The PDK used here is ASAP7 with modified .lib files: the timing, capacitance and power values were changed, while the .lef, .gds and wire RC files are unchanged. All results below are for the modified .lib, and differ from what the original PDK gives.

## src/rtl/window_min_hold_pkg.sv

```systemverilog
// Shared definitions for the AD-path windowed min/max trackers.
// Holds the sample width, default window length and the tracker FSM encoding.
package window_min_hold_pkg;

  localparam int AD_DATA_W             = 9;
  localparam int DEFAULT_WINDOW_CYCLES = 6266880;

  // 1-bit tracker FSM encoding, shared with the max tracker rewrite
  localparam logic [0:0] ST_IDLE  = 1'b0;
  localparam logic [0:0] ST_TRACK = 1'b1;

endpackage

```

## src/rtl/window_timer.sv

```systemverilog
// Window cycle counter: counts 0..WINDOW_CYCLES-1 while enabled and wraps.
// The last flag marks the final cycle of the current window.
module window_timer #(
  parameter int WINDOW_CYCLES = 8,
  parameter int CNT_W         = 32
) (
  input  logic clock,
  input  logic rst_n,
  input  logic clear,
  input  logic enable,
  output logic last
);

  logic [CNT_W-1:0] cnt_r;

  assign last = (cnt_r == CNT_W'(WINDOW_CYCLES - 1));

  // Counter register: clear wins, then wrap on the last cycle, else count.
  always_ff @(posedge clock or negedge rst_n) begin
    if (!rst_n) begin
      cnt_r <= {CNT_W{1'b0}};
    end else if (clear) begin
      cnt_r <= {CNT_W{1'b0}};
    end else if (enable) begin
      if (last) begin
        cnt_r <= {CNT_W{1'b0}};
      end else begin
        cnt_r <= cnt_r + CNT_W'(1);
      end
    end else begin
      cnt_r <= cnt_r;
    end
  end

endmodule

```

## src/rtl/window_min_hold.sv

```systemverilog
// Windowed minimum tracker for the AD sample stream. Publishes the minimum of
// each completed window as a held value with a one-cycle valid strobe.
module window_min_hold
  import window_min_hold_pkg::*;
#(
  parameter int DATA_W        = AD_DATA_W,
  parameter int WINDOW_CYCLES = DEFAULT_WINDOW_CYCLES,
  parameter int CNT_W         = 32
) (
  input  logic              clock,
  input  logic              rst_n,
  input  logic              enable,
  input  logic [DATA_W-1:0] sample_in,
  input  logic              sample_vld,
  output logic [DATA_W-1:0] run_min,
  output logic [DATA_W-1:0] min_out,
  output logic              min_vld,
  output logic              min_empty
);

  localparam logic [DATA_W-1:0] ALL_ONES = {DATA_W{1'b1}};

  logic [0:0]        state_r;
  logic [0:0]        state_nxt;
  logic [DATA_W-1:0] run_min_r;
  logic [DATA_W-1:0] run_min_nxt;
  logic              has_smp_r;
  logic              has_smp_nxt;
  logic [DATA_W-1:0] min_out_r;
  logic [DATA_W-1:0] min_out_nxt;
  logic              min_vld_r;
  logic              min_vld_nxt;
  logic              min_empty_r;
  logic              min_empty_nxt;

  logic              track_s;
  logic              last_s;
  logic              take_s;
  logic [DATA_W-1:0] eff_s;

  assign track_s = (state_r == ST_TRACK) && enable;

  window_timer #(
    .WINDOW_CYCLES (WINDOW_CYCLES),
    .CNT_W         (CNT_W)
  ) u_timer (
    .clock  (clock),
    .rst_n  (rst_n),
    .clear  (!track_s),
    .enable (track_s),
    .last   (last_s)
  );

  // Same-cycle compare: a sample on the last cycle still counts toward the window
  assign take_s = sample_vld && (sample_in < run_min_r);
  assign eff_s  = take_s ? sample_in : run_min_r;

  // Next-state and datapath update for the IDLE/TRACK tracker.
  always_comb begin
    state_nxt     = state_r;
    run_min_nxt   = run_min_r;
    has_smp_nxt   = has_smp_r;
    min_out_nxt   = min_out_r;
    min_empty_nxt = min_empty_r;
    min_vld_nxt   = 1'b0;
    case (state_r)
      ST_IDLE: begin
        if (enable) begin
          state_nxt   = ST_TRACK;
          run_min_nxt = ALL_ONES;
          has_smp_nxt = 1'b0;
        end else begin
          state_nxt = ST_IDLE;
        end
      end
      ST_TRACK: begin
        if (!enable) begin
          // Partial window is dropped without a strobe
          state_nxt   = ST_IDLE;
          run_min_nxt = ALL_ONES;
          has_smp_nxt = 1'b0;
        end else if (last_s) begin
          min_vld_nxt = 1'b1;
          run_min_nxt = ALL_ONES;
          has_smp_nxt = 1'b0;
          if (has_smp_r || sample_vld) begin
            min_out_nxt   = eff_s;
            min_empty_nxt = 1'b0;
          end else begin
            min_empty_nxt = 1'b1;
          end
        end else begin
          run_min_nxt = eff_s;
          has_smp_nxt = has_smp_r | sample_vld;
        end
      end
      default: begin
        state_nxt   = ST_IDLE;
        run_min_nxt = ALL_ONES;
        has_smp_nxt = 1'b0;
      end
    endcase
  end

  // State and output registers.
  always_ff @(posedge clock or negedge rst_n) begin
    if (!rst_n) begin
      state_r     <= ST_IDLE;
      run_min_r   <= ALL_ONES;
      has_smp_r   <= 1'b0;
      min_out_r   <= {DATA_W{1'b0}};
      min_vld_r   <= 1'b0;
      min_empty_r <= 1'b1;
    end else begin
      state_r     <= state_nxt;
      run_min_r   <= run_min_nxt;
      has_smp_r   <= has_smp_nxt;
      min_out_r   <= min_out_nxt;
      min_vld_r   <= min_vld_nxt;
      min_empty_r <= min_empty_nxt;
    end
  end

  assign run_min   = run_min_r;
  assign min_out   = min_out_r;
  assign min_vld   = min_vld_r;
  assign min_empty = min_empty_r;

endmodule

```

## config.mk

```make
export PLATFORM = asap7
export DESIGN_NAME = window_min_hold
export DESIGN_NICKNAME = d
export VERILOG_FILES = /design/src/rtl/window_min_hold_pkg.sv /design/src/rtl/window_timer.sv /design/src/rtl/window_min_hold.sv
export SDC_FILE = /design/constraint.sdc
export NUM_CORES = 1
export LEC_CHECK = 0
export BC_NLDM_LIB_FILES = /design/modified/asap7sc7p5t_AO_RVT_FF_nldm_211120.lib /design/modified/asap7sc7p5t_INVBUF_RVT_FF_nldm_220122.lib /design/modified/asap7sc7p5t_OA_RVT_FF_nldm_211120.lib /design/modified/asap7sc7p5t_SIMPLE_RVT_FF_nldm_211120.lib /design/modified/asap7sc7p5t_SEQ_RVT_FF_nldm_220123.lib
export BUFFER_PORTS_ARGS = -buffer_cell BUFx2_ASAP7_75t_R
export CORE_ASPECT_RATIO = 1.2
export CORE_MARGIN = 3
export CORE_UTILIZATION = 43
export CORNER = BC
export CTS_CLUSTER_SIZE = 24
export DETAILED_ROUTE_END_ITERATION = 10
export PLACE_DENSITY_LB_ADDON = 0.25
export REMOVE_ABC_BUFFERS = 1
export SYNTH_ARGS = -nofsm -noshare
export SYNTH_HDL_FRONTEND = slang
export SYNTH_SLANG_ARGS = --single-unit
```

## constraint.sdc

```tcl
# times in ps, capacitances in fF
create_clock -name clock -period 374 [get_ports clock]
set_input_delay 74.8 -clock clock [delete_from_list [all_inputs] [get_ports clock]]
set_output_delay 74.8 -clock clock [all_outputs]
set_load 10 [all_outputs]
```

## asap7_excerpts/config.mk

```make
# Some lines of asap7/config.mk
# The design's config.mk overrides what is set with ?=.
export DONT_USE_CELLS          = *x1p*_ASAP7* *xp*_ASAP7*
export DONT_USE_CELLS          += SDF* ICG*
export MIN_ROUTING_LAYER       ?= M2
export MIN_CLK_ROUTING_LAYER   ?= M4
export MAX_ROUTING_LAYER       ?= M7
```

## asap7_excerpts/tech.lef

```lef
# Some lines of asap7/lef/asap7_tech_1x_201209.lef
LAYER M1
  TYPE ROUTING ;
  DIRECTION VERTICAL ;
  PITCH 0.036 ;
  WIDTH 0.018 ;
END M1
LAYER M2
  TYPE ROUTING ;
  DIRECTION HORIZONTAL ;
  WIDTH 0.018 ;
  PITCH 0.045 0.036 ;
END M2
LAYER M3
  TYPE ROUTING ;
  DIRECTION VERTICAL ;
  PITCH 0.036 ;
  WIDTH 0.018 ;
END M3
LAYER M4
  TYPE ROUTING ;
  DIRECTION HORIZONTAL ;
  PITCH 0.048 ;
  WIDTH 0.024 ;
END M4
LAYER M5
  TYPE ROUTING ;
  DIRECTION VERTICAL ;
  PITCH 0.048 ;
  WIDTH 0.024 ;
END M5
LAYER M6
  TYPE ROUTING ;
  DIRECTION HORIZONTAL ;
  PITCH 0.064 ;
  WIDTH 0.032 ;
END M6
LAYER M7
  TYPE ROUTING ;
  DIRECTION VERTICAL ;
  PITCH 0.064 ;
  WIDTH 0.032 ;
  TYPE ROUTING ;
  DIRECTION VERTICAL ;
END M7
# Some lines of asap7/lef/asap7sc7p5t_28_R_1x_220121a.lef
SITE asap7sc7p5t
  CLASS CORE ;
  SIZE 0.054 BY 0.270 ;
END asap7sc7p5t
```

## asap7_excerpts/setRC.tcl

```tcl
# Some lines of asap7/setRC.tcl
# kohm/um and fF/um, for estimates until the routed wires are extracted.
set_layer_rc -layer M2 -resistance 4.62311E-02 -capacitance 1.84542E-01
set_layer_rc -layer M3 -resistance 3.63251E-02 -capacitance 1.53955E-01
set_layer_rc -layer M4 -resistance 2.03083E-02 -capacitance 1.89434E-01
set_layer_rc -layer M5 -resistance 1.93005E-02 -capacitance 1.71593E-01
set_layer_rc -layer M6 -resistance 1.18619E-02 -capacitance 1.76146E-01
set_layer_rc -layer M7 -resistance 1.25311E-02 -capacitance 1.47030E-01
set_wire_rc -signal -resistance 3.23151E-02 -capacitance 1.73323E-01
set_wire_rc -clock -resistance 5.13971E-02 -capacitance 1.44549E-01
```

## asap7_excerpts/modified/cells.lib

```liberty
/* modified .lib (not the original values) */
/* Excerpt of the modified library that the flow read. Cells: for some kinds of gate, the type with
   the most total area after synthesis of run 1. It also covers part of the worst setup path after
   layout of run 1. Delay tables are given for some arcs of that path, cut to the rows and columns
   near its slews and loads. The other tables are samples, cut to their first index points. Units
   and nominal conditions, the same in each file, are given once. Other cells, attributes and tables
   are omitted. */
/* /design/modified/asap7sc7p5t_AO_RVT_FF_nldm_211120.lib (modified) */
library (asap7sc7p5t_AO_RVT_FF_nldm_211120) {
  delay_model : table_lookup;
  capacitive_load_unit (1,ff);
  leakage_power_unit : "1pW";
  time_unit : "1ps";
  voltage_unit : "1V";
  nom_voltage : 0.77;
  lu_table_template (delay_template_7x7_x1) {
    variable_1 : input_net_transition;
    variable_2 : total_output_net_capacitance;
  }
  cell (AOI22x1_ASAP7_75t_R) {
    area : 0.1458;
    leakage_power () {
      value : 209.822;
    }
    pin (Y) {
      direction : output;
      function : "(!A1 * !B1) + (!A1 * !B2) + (!A2 * !B1) + (!A2 * !B2)";
      timing () {
        related_pin : "A1";
        timing_sense : negative_unate;
        timing_type : combinational;
        cell_rise (delay_template_7x7_x1) {
          index_1 ("5, 10");
          index_2 ("0.72, 1.44, 2.88");
          values ( \
            "11.7958, 14.3002, 19.1397", \
            "13.8142, 16.3065, 21.2234" \
          );
        }
      }
    }
    pin (A1) {
      direction : input;
      capacitance : 0.983106;
    }
    pin (A2) {
      direction : input;
      capacitance : 1.09467;
    }
    pin (B1) {
      direction : input;
      capacitance : 0.904616;
    }
    pin (B2) {
      direction : input;
      capacitance : 1.02382;
    }
  }
}
/* /design/modified/asap7sc7p5t_INVBUF_RVT_FF_nldm_220122.lib (modified) */
library (asap7sc7p5t_INVBUF_RVT_FF_nldm_211120) {
  lu_table_template (delay_template_7x7_x1) {
    variable_1 : input_net_transition;
    variable_2 : total_output_net_capacitance;
  }
  cell (BUFx2_ASAP7_75t_R) {
    area : 0.0729;
    leakage_power () {
      value : 144.384;
    }
    pin (Y) {
      direction : output;
      function : "A";
      timing () {
        related_pin : "A";
        timing_sense : positive_unate;
        timing_type : combinational;
        cell_rise (delay_template_7x7_x1) {
          index_1 ("5, 10");
          index_2 ("1.44, 2.88, 5.76");
          values ( \
            "16.9396, 19.9925, 25.4059", \
            "18.975, 22.0201, 27.4369" \
          );
        }
      }
    }
    pin (A) {
      direction : input;
      capacitance : 0.669369;
    }
  }
  cell (INVx1_ASAP7_75t_R) {
    area : 0.04374;
    leakage_power () {
      value : 48.5981;
    }
    pin (Y) {
      direction : output;
      function : "!A";
      timing () {
        related_pin : "A";
        timing_sense : negative_unate;
        timing_type : combinational;
        cell_rise (delay_template_7x7_x1) {
          index_1 ("5, 10, 20");
          index_2 ("0.72, 1.44");
          values ( \
            "5.45694, 7.53187", \
            "7.00985, 9.29875", \
            "9.20752, 12.2479" \
          );
        }
      }
    }
    pin (A) {
      direction : input;
      capacitance : 0.758925;
    }
  }
}
/* /design/modified/asap7sc7p5t_OA_RVT_FF_nldm_211120.lib (modified) */
library (asap7sc7p5t_OA_RVT_FF_nldm_211120) {
  lu_table_template (delay_template_7x7_x1) {
    variable_1 : input_net_transition;
    variable_2 : total_output_net_capacitance;
  }
  cell (OA21x2_ASAP7_75t_R) {
    area : 0.10206;
    leakage_power () {
      value : 108.922;
    }
    pin (Y) {
      direction : output;
      function : "(A1 * B) + (A2 * B)";
    }
    pin (A1) {
      direction : input;
      capacitance : 0.680193;
    }
    pin (A2) {
      direction : input;
      capacitance : 0.713339;
    }
    pin (B) {
      direction : input;
      capacitance : 0.699953;
    }
  }
  cell (OAI21x1_ASAP7_75t_R) {
    area : 0.11664;
    pin (Y) {
      direction : output;
      function : "(!A1 * !A2) + (!B)";
      timing () {
        related_pin : "A2";
        timing_sense : negative_unate;
        timing_type : combinational;
        cell_rise (delay_template_7x7_x1) {
          index_1 ("20, 40, 80");
          index_2 ("0.72, 1.44");
          values ( \
            "13.2779, 15.9973", \
            "16.587, 19.9078", \
            "21.5343, 25.6476" \
          );
        }
      }
    }
    pin (A1) {
      direction : input;
      capacitance : 1.36313;
    }
    pin (A2) {
      direction : input;
      capacitance : 1.18681;
    }
    pin (B) {
      direction : input;
      capacitance : 1.51678;
    }
  }
}
/* /design/modified/asap7sc7p5t_SIMPLE_RVT_FF_nldm_211120.lib (modified) */
library (asap7sc7p5t_SIMPLE_RVT_FF_nldm_250407) {
  lu_table_template (delay_template_7x7) {
    variable_1 : input_net_transition;
    variable_2 : total_output_net_capacitance;
  }
  power_lut_template (power_template_7x7) {
    variable_1 : input_transition_time;
    variable_2 : total_output_net_capacitance;
  }
  cell (AND3x1_ASAP7_75t_R) {
    area : 0.08748;
    cell_leakage_power : 113.489;
    leakage_power () {
      value : 113.489;
    }
    pin (Y) {
      direction : output;
      function : "(A * B * C)";
      timing () {
        related_pin : "C";
        timing_sense : positive_unate;
        timing_type : combinational;
        cell_rise (delay_template_7x7) {
          index_1 ("20, 40");
          index_2 ("0.72, 1.44");
          values ( \
            "16.3422, 18.586", \
            "17.8275, 20.134" \
          );
        }
      }
      internal_power () {
        related_pin : "C";
        rise_power (power_template_7x7) {
          index_1 ("5, 10");
          index_2 ("0.72, 1.44, 2.88");
          values ( \
            "0.344019, 0.353361, 0.364635", \
            "0.333875, 0.343116, 0.354425" \
          );
        }
      }
    }
    pin (A) {
      direction : input;
      capacitance : 0.607589;
    }
    pin (B) {
      direction : input;
      capacitance : 0.569576;
    }
    pin (C) {
      direction : input;
      capacitance : 0.600238;
    }
  }
  cell (MAJx2_ASAP7_75t_R) {
    area : 0.13122;
    cell_leakage_power : 206.517;
    leakage_power () {
      value : 206.517;
    }
    pin (Y) {
      direction : output;
      function : "(A * B) + (A * C) + (B * C)";
      timing () {
        related_pin : "A";
        timing_sense : positive_unate;
        timing_type : combinational;
        cell_rise (delay_template_7x7) {
          index_1 ("5, 10, 20");
          index_2 ("1.44, 2.88");
          values ( \
            "23.2767, 26.8779", \
            "25.2997, 28.8953", \
            "29.3015, 32.8864" \
          );
        }
      }
    }
    pin (A) {
      direction : input;
      capacitance : 0.719497;
    }
    pin (B) {
      direction : input;
      capacitance : 1.36326;
    }
    pin (C) {
      direction : input;
      capacitance : 1.174;
    }
  }
  cell (NAND2x1_ASAP7_75t_R) {
    area : 0.08748;
    cell_leakage_power : 124.869;
    leakage_power () {
      value : 124.869;
    }
    pin (Y) {
      direction : output;
      function : "(!A) + (!B)";
      timing () {
        related_pin : "A";
        timing_sense : negative_unate;
        timing_type : combinational;
        cell_rise (delay_template_7x7) {
          index_1 ("5, 10, 20");
          index_2 ("0.72, 1.44, 2.88");
          values ( \
            "8.84063, 11.1232, 15.5602", \
            "10.7091, 13.0053, 17.4726", \
            "14.0155, 16.7476, 21.391" \
          );
        }
      }
      internal_power () {
        related_pin : "B";
        rise_power (power_template_7x7) {
          index_1 ("5, 10");
          index_2 ("0.72, 1.44, 2.88");
          values ( \
            "0.393668, 0.430406, 0.464021", \
            "0.359048, 0.390923, 0.427997" \
          );
        }
      }
    }
    pin (A) {
      direction : input;
      capacitance : 1.2732;
    }
    pin (B) {
      direction : input;
      capacitance : 1.27505;
    }
  }
  cell (NOR2x1_ASAP7_75t_R) {
    area : 0.08748;
    cell_leakage_power : 42.6618;
    leakage_power () {
      value : 42.6618;
    }
    pin (Y) {
      direction : output;
      function : "(!A * !B)";
      timing () {
        related_pin : "A";
        timing_sense : negative_unate;
        timing_type : combinational;
        cell_rise (delay_template_7x7) {
          index_1 ("5, 10");
          index_2 ("0.72, 1.44, 2.88");
          values ( \
            "5.35426, 6.84497, 9.76061", \
            "6.316, 7.85429, 10.7845" \
          );
        }
      }
    }
    pin (A) {
      direction : input;
      capacitance : 1.20928;
    }
    pin (B) {
      direction : input;
      capacitance : 1.22565;
    }
  }
  cell (OR3x1_ASAP7_75t_R) {
    area : 0.08748;
    cell_leakage_power : 133.964;
    leakage_power () {
      value : 133.964;
    }
    pin (Y) {
      direction : output;
      function : "(A) + (B) + (C)";
    }
    pin (A) {
      direction : input;
      capacitance : 0.758286;
    }
    pin (B) {
      direction : input;
      capacitance : 0.711297;
    }
    pin (C) {
      direction : input;
      capacitance : 0.749671;
    }
  }
  cell (OR4x1_ASAP7_75t_R) {
    area : 0.10206;
    pin (Y) {
      direction : output;
      function : "(A) + (B) + (C) + (D)";
      timing () {
        related_pin : "A";
        timing_sense : positive_unate;
        timing_type : combinational;
        cell_fall (delay_template_7x7) {
          index_1 ("40, 80");
          index_2 ("2.88, 5.76, 11.52");
          values ( \
            "47.5941, 57.6131, 75.2934", \
            "56.7016, 66.8611, 84.9254" \
          );
        }
      }
    }
    pin (A) {
      direction : input;
      capacitance : 0.762039;
    }
    pin (B) {
      direction : input;
      capacitance : 0.711828;
    }
    pin (C) {
      direction : input;
      capacitance : 0.710307;
    }
    pin (D) {
      direction : input;
      capacitance : 0.731314;
    }
  }
  cell (OR5x2_ASAP7_75t_R) {
    area : 0.13122;
    pin (Y) {
      direction : output;
      function : "(A) + (B) + (C) + (D) + (E)";
      timing () {
        related_pin : "D";
        timing_sense : positive_unate;
        timing_type : combinational;
        cell_fall (delay_template_7x7) {
          index_1 ("10, 20, 40, 80");
          index_2 ("5.76, 11.52");
          values ( \
            "60.6539, 72.2056", \
            "62.7137, 74.2665", \
            "66.364, 77.9224", \
            "72.1423, 83.8371" \
          );
        }
      }
    }
    pin (A) {
      direction : input;
      capacitance : 0.658025;
    }
    pin (B) {
      direction : input;
      capacitance : 0.60615;
    }
    pin (C) {
      direction : input;
      capacitance : 0.603843;
    }
    pin (D) {
      direction : input;
      capacitance : 0.603699;
    }
    pin (E) {
      direction : input;
      capacitance : 0.652387;
    }
  }
  cell (TIEHIx1_ASAP7_75t_R) {
    area : 0.04374;
    cell_leakage_power : 1.6951;
    leakage_power () {
      value : 1.6951;
    }
    pin (H) {
      direction : output;
      function : "1";
    }
  }
  cell (XOR2x2_ASAP7_75t_R) {
    area : 0.16038;
    cell_leakage_power : 189.264;
    leakage_power () {
      value : 189.264;
    }
    pin (Y) {
      direction : output;
      function : "(A * !B) + (!A * B)";
      timing () {
        related_pin : "A";
        timing_sense : non_unate;
        timing_type : combinational;
        cell_rise (delay_template_7x7) {
          index_1 ("5, 10, 20");
          index_2 ("1.44, 2.88");
          values ( \
            "20.8891, 23.227", \
            "22.216, 24.5576", \
            "24.5237, 26.8672" \
          );
        }
      }
    }
    pin (A) {
      direction : input;
      capacitance : 1.00578;
    }
    pin (B) {
      direction : input;
      capacitance : 1.09256;
    }
  }
}
/* /design/modified/asap7sc7p5t_SEQ_RVT_FF_nldm_220123.lib (modified) */
library (asap7sc7p5t_SEQ_RVT_FF_nldm_220123) {
  lu_table_template (delay_template_7x7) {
    variable_1 : input_net_transition;
    variable_2 : total_output_net_capacitance;
  }
  power_lut_template (passive_power_template_7x1) {
    variable_1 : input_transition_time;
  }
  cell (DFFASRHQNx1_ASAP7_75t_R) {
    area : 0.37908;
    leakage_power () {
      value : 223.085;
    }
    pin (QN) {
      direction : output;
      function : "IQN";
      timing () {
        related_pin : "CLK";
        timing_sense : non_unate;
        timing_type : rising_edge;
        cell_fall (delay_template_7x7) {
          index_1 ("40, 80");
          index_2 ("2.88, 5.76");
          values ( \
            "57.9985, 68.1192", \
            "63.7859, 73.9019" \
          );
        }
      }
    }
    pin (CLK) {
      direction : input;
      capacitance : 0.613845;
      internal_power () {
        when : "(!D * !RESETN * !SETN * !QN)";
        rise_power (passive_power_template_7x1) {
          index_1 ("5, 10");
          values ( \
            "0.4014, 0.395592" \
          );
        }
      }
    }
    pin (D) {
      direction : input;
      capacitance : 0.760583;
    }
    pin (RESETN) {
      direction : input;
      capacitance : 0.979549;
    }
    pin (SETN) {
      direction : input;
      capacitance : 1.42064;
    }
    ff (IQN,IQNN) {
      clear : "!SETN";
      clocked_on : "CLK";
      next_state : "!D";
      preset : "!RESETN";
    }
  }
}
```

Results with the modified .lib:
Use of the excerpt's cells after synthesis of run 1
Instances and area
  DFFASRHQNx1: number 54, area 20.470 um2
  NAND2x1: number 37, area 3.237 um2
  AND3x1: number 27, area 2.362 um2
  OR3x1: number 23, area 2.012 um2
  OA21x2: number 18, area 1.837 um2
  INVx1: number 34, area 1.487 um2
  AOI22x1: number 8, area 1.166 um2
  XOR2x2: number 7, area 1.123 um2
  OR4x1: number 9, area 0.919 um2
  OAI21x1: number 7, area 0.816 um2
  BUFx2: number 8, area 0.583 um2
  MAJx2: number 2, area 0.262 um2
  NOR2x1: number 2, area 0.175 um2
  OR5x2: number 1, area 0.131 um2
  TIEHIx1: number 1, area 0.044 um2
  other types (16): number 43, area 4.607 um2
  all cells: number 281, area 41.232 um2

Slew, load and delay along the final worst setup path of run 1
Loads are pin plus wire capacitance. Wire resistance can move a delay away from a plain table lookup.
Launch
  path type: register to register
  launch clock arrival: 63.6 ps
Arcs
  DFFASRHQNx1: pins CLK->QN, edge in and out rise->fall, wire delay to the input 0.0 ps, input slew 58.2 ps, fanout 4, output load 4.04 fF, cell delay 64.6 ps, output arrival 128.2 ps
  OR5x2: pins D->Y, edge in and out fall->fall, wire delay to the input 0.3 ps, input slew 35.5 ps, fanout 7, output load 6.02 fF, cell delay 65.8 ps, output arrival 194.3 ps
  OR4x1: pins B->Y, edge in and out fall->fall, wire delay to the input 0.6 ps, input slew 33.5 ps, fanout 12, output load 10.49 fF, cell delay 70.2 ps, output arrival 265.1 ps
  OR4x1: pins A->Y, edge in and out fall->fall, wire delay to the input 1.6 ps, input slew 76.3 ps, fanout 3, output load 2.95 fF, cell delay 56.0 ps, output arrival 322.7 ps
  OR4x1: pins D->Y, edge in and out fall->fall, wire delay to the input 0.2 ps, input slew 28.1 ps, fanout 4, output load 4.23 fF, cell delay 49.9 ps, output arrival 372.9 ps
  OAI21x1: pins A2->Y, edge in and out fall->rise, wire delay to the input 0.4 ps, input slew 36.3 ps, fanout 1, output load 0.71 fF, cell delay 15.9 ps, output arrival 389.2 ps
  AND3x1: pins C->Y, edge in and out rise->rise, wire delay to the input 0.1 ps, input slew 22.5 ps, fanout 1, output load 0.83 fF, cell delay 16.9 ps, output arrival 406.1 ps
At the end point
  data arrival time: 406.2 ps
  data required time: 422.3 ps
  slack: 16.2 ps

Results with the modified .lib:
==> impl_metrics.json, run 1 <==
{
  "seq_area_um2": 20.5,
  "fmax_ghz": 2.79,
  "netlist_top_cells_area": "DFFASRHQNx1, NAND2x1, AND3x1",
  "track_usage_pct": 3.74,
  "irDropWorstVdd_v": 0.00244,
  "cp_max_fo": 12,
  "synthesis.area_um2": 41.2,
  "ff2ff_setup_slack_ps": 16,
  "final_util_pct": 52.8,
  "wl_per_cell_um": 1.74,
  "status": "finished clean",
  "portBuffers": 32,
  "gp_routability_congestion": 0.538,
  "maxCapViolations": 0,
  "synthCells": 281,
  "synth-seq-area-share_pct": 49.6,
  "fin_area_um2": 48.3,
  "drtIter0Drc": 80,
  "end_kind": "flop",
  "final_antenna_net_count": 0,
  "clkSinkCount": 54,
  "io_pins": 33,
  "setup_viol": 0,
  "crit_required_ps": 422,
  "cts_max_level": 2,
  "clockBufferDepth": 2,
  "fin_crit_sh_pct": 95.7,
  "place_hpwl_um": 600,
  "final_cell_count_no_fill": 444,
  "cts_buffers": 5,
  "num-fill-cells": 505,
  "drive_above_1_share_pct": 25.8,
  "totalWireLength_um": 773,
  "placed_area_um2": 47.6,
  "dieWidth_um": 14.9,
  "syn_avg_cell_area_um2": 0.147,
  "num_rows": 38,
  "p_per_area_mw_per_mm2": 7500,
  "synth_top_area_share_pct": 49.6,
  "period_minus_slack_ps": 358,
  "initial_core_util_pct": 45.1,
  "antenna_cells": 0,
  "cts_tree": "built",
  "finalClockSkew_ps": 8.43,
  "critPathLaunchType": "flop",
  "tightest_slew_ps": 179,
  "yosysTopAreaCell": "DFFASRHQNx1",
  "crit_type": "reg -> reg",
  "grt_overflow": 0,
  "maxSlewViolCount": 0,
  "rsz0062_at_grt": "false",
  "grt_pass1_wl_mm": 1.25,
  "routed_via_density": 6.18,
  "root_buffer": "BUFx2",
  "first_pass_iters": 4,
  "multi_input_area_um2": 18.4,
  "die_h_um": 16.7,
  "reg2regPathDepth": 6,
  "drc": 0,
  "cts_setup_buffers": 0,
  "vias": 2742,
  "finalSetupTns_ps": 0,
  "grt_max_degree": 31,
  "die_area_um2": 250,
  "hp-class": "in -> reg",
  "worstSetupEndpoint": "u_timer.cnt_r[26]$_DFF_PN0_",
  "clkTransAtPathRegs_ps": 58,
  "final_nets": 380,
  "clk_latency_ps": 64,
  "cts_resized": 0,
  "dp.cells": 436,
  "p_leak_nw": 34.7,
  "r2r-start": "u_timer.cnt_r[1]$_DFF_PN0_",
  "yosysUniqueCellTypes": 31,
  "yosysWarningCount": 1,
  "core-area_um2": 91.4,
  "reg2reg_to": "u_timer.cnt_r[26]$_DFF_PN0_",
  "critPathLaunch": "u_timer.cnt_r[1]$_DFF_PN0_",
  "critPathArrivalTime_ps": 406,
  "ctsHoldBuffers": 0,
  "synth-seq-cells": 54,
  "grt_pass1_vias": 2583,
  "finalHoldViolCount": 0,
  "relSlewSlack_pct": 44.2,
  "areaGrowthSynthToFinish_pct": 17.1
}
==> final cells by class <==
cell class / count / share of cell area (%)
Clock inverter: 2 / 0.453
Sequential cell: 54 / 42.4
Timing Repair Buffer: 36 / 5.56
Clock buffer: 6 / 0.906
Tap cell: 76 / 4.59
Inverter: 34 / 3.08
Multi-Input combinational cell: 182 / 38.1
Tie cell: 54 / 4.89
==> per-layer routing <==
| layer | wire length, um | part of all wire (%) | GRT usage, % |
|---|---|---|---|
| M6 | 0 | 0 | 0 |
| M5 | 12 | 1.6 | 0.743 |
| M3 | 384 | 50 | 7.44 |
| M4 | 98 | 13 | 2.67 |
| M2 | 277 | 36 | 7.39 |
| M7 | 0 | 0 | 0 |
==> layout by cell type (no fill, tap or decap), drive strengths merged, types with 8 or more instances in the layout <==
cell	netlist	layout
AND3	27	27
OR4	9	9
OR2	12	12
TIEHI	1	54
DFFASRHQN	54	54
INV	34	36
BUF	10	42
OR3	24	24
OA21	18	18
AOI22	8	8
NAND2	37	37
==> Yosys cell counts <==
master / number
INVx1: 34
TIEHIx1: 1
OR5x2: 1
OR5x1: 2
OA22x2: 2
OR4x1: 9
NAND2x1: 37
BUFx2: 8
XOR2x2: 7
OR3x2: 1
AO21x1: 5
OAI21x1: 7
AND3x1: 27
AND2x2: 7
BUFx3: 1
OR2x2: 12
OA21x2: 18
AOI22x1: 8
NOR3x1: 1
DFFASRHQNx1: 54
AO22x2: 1
AO32x1: 1
MAJx2: 2
AND4x1: 1
AOI21x1: 3
AO221x1: 3
NOR2x1: 2
AOI211x1: 1
NAND3x1: 1
BUFx6f: 1
OR3x1: 23
==> power by group <==
group	switching [mW]	internal [mW]
registers	0.00333	0.176
clock network	0.0855	0.0319
logic	0.0434	0.0219
==> sequential cells by signal, indices dropped and copies added, names as in the netlist <==
signal	cells
u_timer.cnt_r	32
min_out	9
run_min	9
has_smp_r	1
min_empty	1
min_vld	1
state_r	1
==> how the worst min path moves through the flow <==
| stage | start | to | cells after the start |
|---|---|---|---|
| after floorplan | min_out[1]$_DFFE_PN0P_ | min_out[1]$_DFFE_PN0P_ | 1 |
| after global placement | min_out[3]$_DFFE_PN0P_ | min_out[3]$_DFFE_PN0P_ | 1 |
| after detailed placement | min_out[4]$_DFFE_PN0P_ | min_out[4]$_DFFE_PN0P_ | 1 |
| after CTS | enable | state_r$_DFF_PN0_ | 1 |
| after global routing | enable | state_r$_DFF_PN0_ | 1 |
| final | enable | state_r$_DFF_PN0_ | 1 |
==> cell families (layout without fill, tap and decap cells) <==
group | after synthesis | after routing | share of synthesized area, %
AO/OA/AOI/OAI | 49 | 49 | 14.0
adder cells (fa/ha/maj) | 2 | 2 | 0.636
flip-flops | 54 | 54 | 49.6
other | 1 | 54 | 0.106
buffers and inverters | 44 | 78 | 5.59
XOR/XNOR | 7 | 7 | 2.72
AND/OR/NAND/NOR | 124 | 124 | 27.3
==> through the flow <==
stage | power (mW) | worst slack, ps | hold slack (ps)
floorplan | 0.231 | 16.0 | 41.3
global placement | 0.249 | 35.1 | 42.6
detailed placement | 0.249 | 32.5 | 43.0
CTS | 0.364 | 18.4 | 9.88
global route | 0.374 | 7.07 | 6.36
finish | 0.362 | 16.2 | 11.0
==> worst max-delay path, stage by stage (launching register included) <==
cell and delay, ps:
DFFASRHQNx1 65, OR5x2 66, OR4x1 70, OR4x1 56, OR4x1 50, OAI21x1 16, AND3x1 17
(Power assumes the default switching activity.)
==> run 2, diff against run 1 <==
--- a/config.mk
+++ b/config.mk
@@ -5,6 +5,7 @@
 export SDC_FILE = /design/constraint.sdc
 export NUM_CORES = 1
 export LEC_CHECK = 0
+export ABC_AREA = 1
 export BC_NLDM_LIB_FILES = /design/modified/asap7sc7p5t_AO_RVT_FF_nldm_211120.lib /design/modified/asap7sc7p5t_INVBUF_RVT_FF_nldm_220122.lib /design/modified/asap7sc7p5t_OA_RVT_FF_nldm_211120.lib /design/modified/asap7sc7p5t_SIMPLE_RVT_FF_nldm_211120.lib /design/modified/asap7sc7p5t_SEQ_RVT_FF_nldm_220123.lib
 export BUFFER_PORTS_ARGS = -buffer_cell BUFx2_ASAP7_75t_R
 export CORE_ASPECT_RATIO = 1.2
Results with the modified .lib:
==> run 2 against run 1 <==
Cell area grew 22%. Flip-flop and latch count unchanged. Clock skew fell by 4.0 ps. First-iteration DRC count fell by 61%. Clock-buffer cell count up 2. Die area is 14% higher. Sequential power shrank 5%. Area after synthesis up 23%.
==> impl_metrics.json, run 2 <==
{
  "status": "finished clean",
  "synth_common_cells": "NOR2x1, INVx1, DFFASRHQNx1, AND3x1, AND2x2",
  "reg2regPathDepth": 7,
  "core-area_um2": 115,
  "maxSlewViolCount": 0,
  "period_minus_slack_ps": 265,
  "cp_num_buf_inv": 2,
  "cts_buffers": 5,
  "clockBufferDepth": 2,
  "initial_core_util_pct": 44.3,
  "maxCapViolations": 0,
  "hp-class": "in -> reg",
  "clk_latency_ps": 63,
  "relSlewSlack_pct": 43.5,
  "seq_area_um2": 20.5,
  "cts_resized": 0,
  "clkTransAtPathRegs_ps": 32,
  "ff2ff_setup_slack_ps": 114,
  "critPathLaunch": "run_min[4]$_DFFE_PN1P_",
  "r2r-start": "u_timer.cnt_r[0]$_DFF_PN0_",
  "crit_family": "flip-flops",
  "p_leak_nw": 38.8,
  "die_area_um2": 285,
  "synth-seq-area-share_pct": 40.2,
  "cp_max_fo": 5,
  "first_pass_iters": 2,
  "grt_pass1_wl_mm": 1.55,
  "num_rows": 43,
  "grt_pass1_vias": 3129,
  "final_antenna_net_count": 0,
  "grt_use_m3_pct": 8.76,
  "track_usage_pct": 4.14,
  "reg2reg_to": "min_out[0]$_DFFE_PN0P_",
  "clkSinkCount": 54,
  "largest_reg_flops": 32,
  "place_hpwl_um": 774,
  "critical_path_cell_count": 2,
  "cts_tree": "built",
  "routed_via_density": 5.88,
  "cts_max_level": 2,
  "final_common_cell": "NOR2x1",
  "synth_most_common_cell": "NOR2x1",
  "drive_above_1_share_pct": 24.2,
  "cts_setup_buffers": 0,
  "num-fill-cells": 624,
  "fmax_ghz": 3.77,
  "antenna_cells": 0,
  "synthCells": 390,
  "grt_util_m4_pct": 1.06,
  "rsz0062_at_grt": "false",
  "synth_top_area_share_pct": 40.2,
  "fin_crit_sh_pct": 70.9,
  "drc": 0,
  "end_kind": "output port",
  "p_per_area_mw_per_mm2": 7560,
  "crit_chain": "INVx1 > BUFx2",
  "yosysUniqueCellTypes": 26,
  "yosysWarningCount": 1,
  "critPathLaunchType": "flop",
  "synth-seq-cells": 54,
  "grt_overflow": 0,
  "top_usage_layer": "M2",
  "tightest_slew_ps": 181,
  "ys.flop_type": "DFFASRHQNx1",
  "root_buffer": "BUFx4",
  "syn_avg_cell_area_um2": 0.130,
  "vias": 3323,
  "io_pins": 33,
  "wl_per_cell_um": 1.71,
  "grtUsagem2_pct": 9.05,
  "die_h_um": 17.9,
  "finalHoldViolCount": 0,
  "ctsHoldBuffers": 0,
  "slowest_delay_ps": 67,
  "layout_common_cells": "NOR2x1, INVx1, DFFASRHQNx1, TIEHIx1, AND3x1",
  "netlist_top_cells_area": "DFFASRHQNx1, NOR2x1, AND3x1",
  "grt_max_degree": 32,
  "async_reset_ff_share_pct": 100,
  "gp_routability_congestion": 0.511,
  "slowest_stage": "DFFASRHQNx1",
  "multi_input_area_um2": 26.9,
  "crit_required_ps": 299,
  "crit_type": "reg -> out",
  "worstSetupEndpoint": "run_min[4]",
  "final_nets": 491,
  "critPathArrivalTime_ps": 190,
  "synthesis.area_um2": 50.9,
  "irDropWorstVdd_v": 0.00335,
  "top_register": "u_timer.cnt_r",
  "totalWireLength_um": 967,
  "setup_viol": 0,
  "areaGrowthSynthToFinish_pct": 15.6,
  "yosysTopAreaCell": "DFFASRHQNx1",
  "p_total_mw": 0.444,
  "portBuffers": 32,
  "dieWidth_um": 15.9,
  "drtIter0Drc": 31,
  "finalClockSkew_ps": 4.48,
  "finalSetupTns_ps": 0
}
-- run 2: changes by cell type after synthesis, sizes merged, moves of 5 or more --
cell / delta
NAND2: -21
AND3: +13
INV: +25
OR4: -9
OR2: -12
XNOR2: +5
AND4: +5
OR3: -24
NOR2: +122
AND2: +21
AOI21: +6
OAI21: -5
AOI22: -8
NOR3: +9
-- run 2: kinds of logic after synthesis --
family,synth area share [%]
and+or+nand+nor,42.5
buffers and inverters,6.85
DFF,40.2
AOI/OAI and AO/OA,5.88
xor gates and xnor gates,4.41
other,0.0860
-- run 2: how the worst min path moves through the flow --
stage | slack, ps | cells after the start | start | endpoint
3_3_place_gp | 45 | 1 | min_empty$_DFFE_PN1P_ | min_empty$_DFFE_PN1P_
3_5_place_dp | 45 | 1 | min_empty$_DFFE_PN1P_ | min_empty$_DFFE_PN1P_
4_1_cts | 10 | 1 | enable | state_r$_DFF_PN0_
2_1_floorplan | 43 | 1 | min_empty$_DFFE_PN1P_ | min_empty$_DFFE_PN1P_
6_report | 11 | 1 | enable | state_r$_DFF_PN0_
5_1_grt | 8 | 1 | enable | state_r$_DFF_PN0_
-- run 2: per-stage QoR --
step | hold WS, ps | util [%] | instance area [um^2] | cells | worst slack [ps]
floorplan | 42.9 | - | 52.4 | 436 | 96.9
global placement | 45.4 | 50.1 | 57.5 | 557 | 100
detailed placement | 45.1 | 50.1 | 57.5 | 557 | 93.9
CTS | 10.1 | 51.3 | 58.8 | 565 | 107
global route | 7.78 | 51.3 | 58.8 | 565 | 100
finish | 11.5 | 51.3 | 58.8 | 565 | 109
-- run 2: report_power, final --
| group | total, mW | leakage [nW] | switching (mW) | internal, mW |
|---|---|---|---|---|
| combinational | 0.0956 | 30.2 | 0.0645 | 0.0310 |
| clock | 0.179 | 1.91 | 0.0839 | 0.0947 |
| sequential | 0.170 | 6.66 | 0.00606 | 0.164 |
| total | 0.444 | 38.8 | 0.154 | 0.290 |
-- run 2: worst reg2reg max path: stages, from the launching register on --
cell and delay (ps):
DFFASRHQNx1 62, NOR2x2 13, AND3x4 22, AND3x1 39, AND4x1 62, INVx2 41, NOR2x1 12, NOR2x1 7
-- run 2: area by class of cell --
type | instances | area share (%)
multi-input cells | 269 | 45.7
flip-flops and latches | 54 | 34.8
inverters | 59 | 4.59
repair buffers | 35 | 4.41
well taps | 86 | 4.26
tie cells | 54 | 4.02
clock buffers | 8 | 2.21
-- run 2: per-layer routing --
metal | vias up | wire length (um)
M7 | - | 0
M6 | 0 | 0
M5 | 0 | 25
M4 | 25 | 61
M3 | 128 | 498
M2 | 1849 | 382
M1 | 1321 | -
==> run 3, diff against run 2 <==
--- a/config.mk
+++ b/config.mk
@@ -5,7 +5,7 @@
 export SDC_FILE = /design/constraint.sdc
 export NUM_CORES = 1
 export LEC_CHECK = 0
-export ABC_AREA = 1
+export ABC_AREA = 0
 export BC_NLDM_LIB_FILES = /design/modified/asap7sc7p5t_AO_RVT_FF_nldm_211120.lib /design/modified/asap7sc7p5t_INVBUF_RVT_FF_nldm_220122.lib /design/modified/asap7sc7p5t_OA_RVT_FF_nldm_211120.lib /design/modified/asap7sc7p5t_SIMPLE_RVT_FF_nldm_211120.lib /design/modified/asap7sc7p5t_SEQ_RVT_FF_nldm_220123.lib
 export BUFFER_PORTS_ARGS = -buffer_cell BUFx2_ASAP7_75t_R
 export CORE_ASPECT_RATIO = 1.2
==> constraint.sdc (replaced) <==
# times in ps, capacitances in fF
create_clock -name clock -period 235 [get_ports clock]
set_input_delay 47 -clock clock [delete_from_list [all_inputs] [get_ports clock]]
set_output_delay 47 -clock clock [all_outputs]
set_load 10 [all_outputs]
Results with the modified .lib:
==> run 3 against run 2 <==
The flow now finishes with violations (setup timing). Register-to-register slack worse by 180 ps. Setup slack lost 170 ps. Hold slack better by 2.2 ps. Largest power group is now registers. Highest routed layer unchanged.
==> impl_metrics.json, run 3 (synthesized netlist as in run 1, its figures left out) <==
{
  "die_h_um": 16.7,
  "p_per_area_mw_per_mm2": 10600,
  "finalHoldViolCount": 0,
  "clkSinkCount": 54,
  "p_leak_nw": 53.0,
  "drtIter0Drc": 107,
  "totalWireLength_um": 850,
  "io_pins": 33,
  "final_nets": 452,
  "root_buffer": "BUFx2",
  "cts_buffers": 5,
  "critPathLaunchType": "flop",
  "seq_area_um2": 20.5,
  "reg2regPathDepth": 7,
  "worstSetupEndpoint": "min_out[0]$_DFFE_PN0P_",
  "r2r-start": "u_timer.cnt_r[1]$_DFF_PN0_",
  "period_minus_slack_ps": 296,
  "multi_input_area_um2": 18.7,
  "maxSlewViolCount": 0,
  "power.share.clock_pct": 30.1,
  "fin_ws_ps": -61.3,
  "swShare_pct": 35.3,
  "p_seq_share_pct": 48.4,
  "crit_required_ps": 283,
  "track_usage_pct": 4.18,
  "p_sw_mw": 0.207,
  "dieWidth_um": 14.9,
  "ff2ff_setup_slack_ps": -61,
  "place_hpwl_um": 672,
  "violations": "setup timing",
  "cts_max_level": 2,
  "clockBufferDepth": 2,
  "cts_tree": "built",
  "rsz0062_at_grt": "true",
  "drc": 0,
  "cp_max_fo": 9,
  "p_total_mw": 0.587,
  "end_kind": "flop",
  "num_rows": 38,
  "clkTransAtPathRegs_ps": 55,
  "hp-class": "in -> reg",
  "areaGrowthSynthToFinish_pct": 34.5,
  "drive_above_1_share_pct": 39.1,
  "gp_routability_congestion": 0.538,
  "finalClockSkew_ps": 8.77,
  "reg2reg_to": "min_out[0]$_DFFE_PN0P_",
  "relSlewSlack_pct": 55.5,
  "crit_type": "reg -> reg",
  "antenna_cells": 0,
  "p_int_mw": 0.379,
  "p_comb_share_pct": 21.5,
  "vias": 3090,
  "critPathArrivalTime_ps": 345,
  "grt_pass1_vias": 2930,
  "num-fill-cells": 498,
  "first_pass_iters": 3,
  "final_antenna_net_count": 0,
  "grt_pass1_wl_mm": 1.38,
  "final_util_pct": 60.7,
  "status": "complete, but fails checks",
  "top_register": "u_timer.cnt_r",
  "clk_latency_ps": 64,
  "fmax_ghz": 3.37,
  "irDropWorstVdd_v": 0.00378,
  "largest_reg_flops": 32,
  "wl_per_cell_um": 1.65,
  "setup_viol": 47,
  "maxCapViolations": 0,
  "layout_common_cells": "BUFx3, DFFASRHQNx1, TIEHIx1, NAND2x1, BUFx2",
  "critPathLaunch": "u_timer.cnt_r[1]$_DFF_PN0_",
  "grt_max_degree": 25,
  "finalSetupTns_ps": -1870,
  "core-area_um2": 91.4,
  "fin_crit_sh_pct": 126,
  "grt_overflow": 0,
  "initial_core_util_pct": 45.1,
  "die_area_um2": 250,
  "final_common_cell": "BUFx3",
  "routed_via_density": 5.99,
  "tightest_slew_ps": 142,
  "portBuffers": 32
}
-- run 3: cell count changes in the layout (fill, tap and decap cells not counted), sizes merged, moves of 9 or more --
cell   previous run  this run
NAND2            16        37
NOR2            124         2
AND2             28         7
NOR3             10         1
AND3             40        27
OR2               0        12
OR4               0         9
INV              59        36
BUF              43       113
OR3               0        24
-- run 3: repair_timing --
| action | in CTS | in global routing |
|---|---|---|
| hold endpoints to repair | 3 | 2 |
| pin swaps | 18 | 8 |
| endpoints found under the setup margin | 48 | 55 |
| hold buffers | 2 | 2 |
| setup buffers | 3 | 2 |
| resized for setup | 21 | 12 |
| cloned | 1 | 0 |
-- run 3: worst min path at each step --
stage                                       from                          to  cells past startpoint
final                                     enable  u_timer.cnt_r[0]$_DFF_PN0_                      3
after global routing                      enable  u_timer.cnt_r[0]$_DFF_PN0_                      3
after CTS                             sample_vld       has_smp_r$_DFFE_PN0P_                      2
after detailed placement  min_out[1]$_DFFE_PN0P_      min_out[1]$_DFFE_PN0P_                      1
after global placement    min_out[3]$_DFFE_PN0P_      min_out[3]$_DFFE_PN0P_                      1
after floorplan                            rst_n       min_empty$_DFFE_PN1P_                      0
-- run 3: cell type report --
| cell class | instances | area share [%] |
|---|---|---|
| Timing Repair Buffer | 107 | 17.2 |
| Multi-Input combinational cell | 183 | 33.7 |
| Inverter | 34 | 2.79 |
| Tap cell | 76 | 4.00 |
| Sequential cell | 54 | 36.9 |
| Clock buffer | 6 | 0.868 |
| Clock inverter | 2 | 0.263 |
| Tie cell | 54 | 4.26 |
-- run 3: power by group through the flow --
stage / combinational, mW / sequential (mW) / clock (mW)
2_1_floorplan: 0.0765 / 0.291 / 0
3_3_place_gp: 0.119 / 0.291 / 0
3_5_place_dp: 0.120 / 0.291 / 0
4_1_cts: 0.124 / 0.284 / 0.180
5_1_grt: 0.133 / 0.285 / 0.189
6_report: 0.126 / 0.284 / 0.177
-- run 3: routing by layer --
layer,wire length (um),up-vias,GRT usage [%]
M1,-,1214,-
M2,273,1711,7.33
M3,455,147,9.29
M4,110,18,2.76
M5,11,0,0.806
M6,0,0,0
M7,0,-,0
-- run 3: stage by stage --
stage               setup WS [ps]  hold WS (ps)  cells  cell area [um^2]
floorplan                    -102          19.9    324              42.7
global placement            -67.8          42.5    498              53.2
detailed placement          -70.3          42.9    498              53.2
CTS                         -59.1        0.0708    512              54.9
global route                -65.2          8.51    516              55.4
finish                      -61.3          13.7    516              55.4
-- run 3: critical path, stage by stage, from the launching register on --
cell and delay (ps):
DFFASRHQNx1 55, OR5x2 55, OR4x1 40, OR3x2 39, AOI211x1 22, BUFx6f 27
OA21x2 21, AO22x2 21
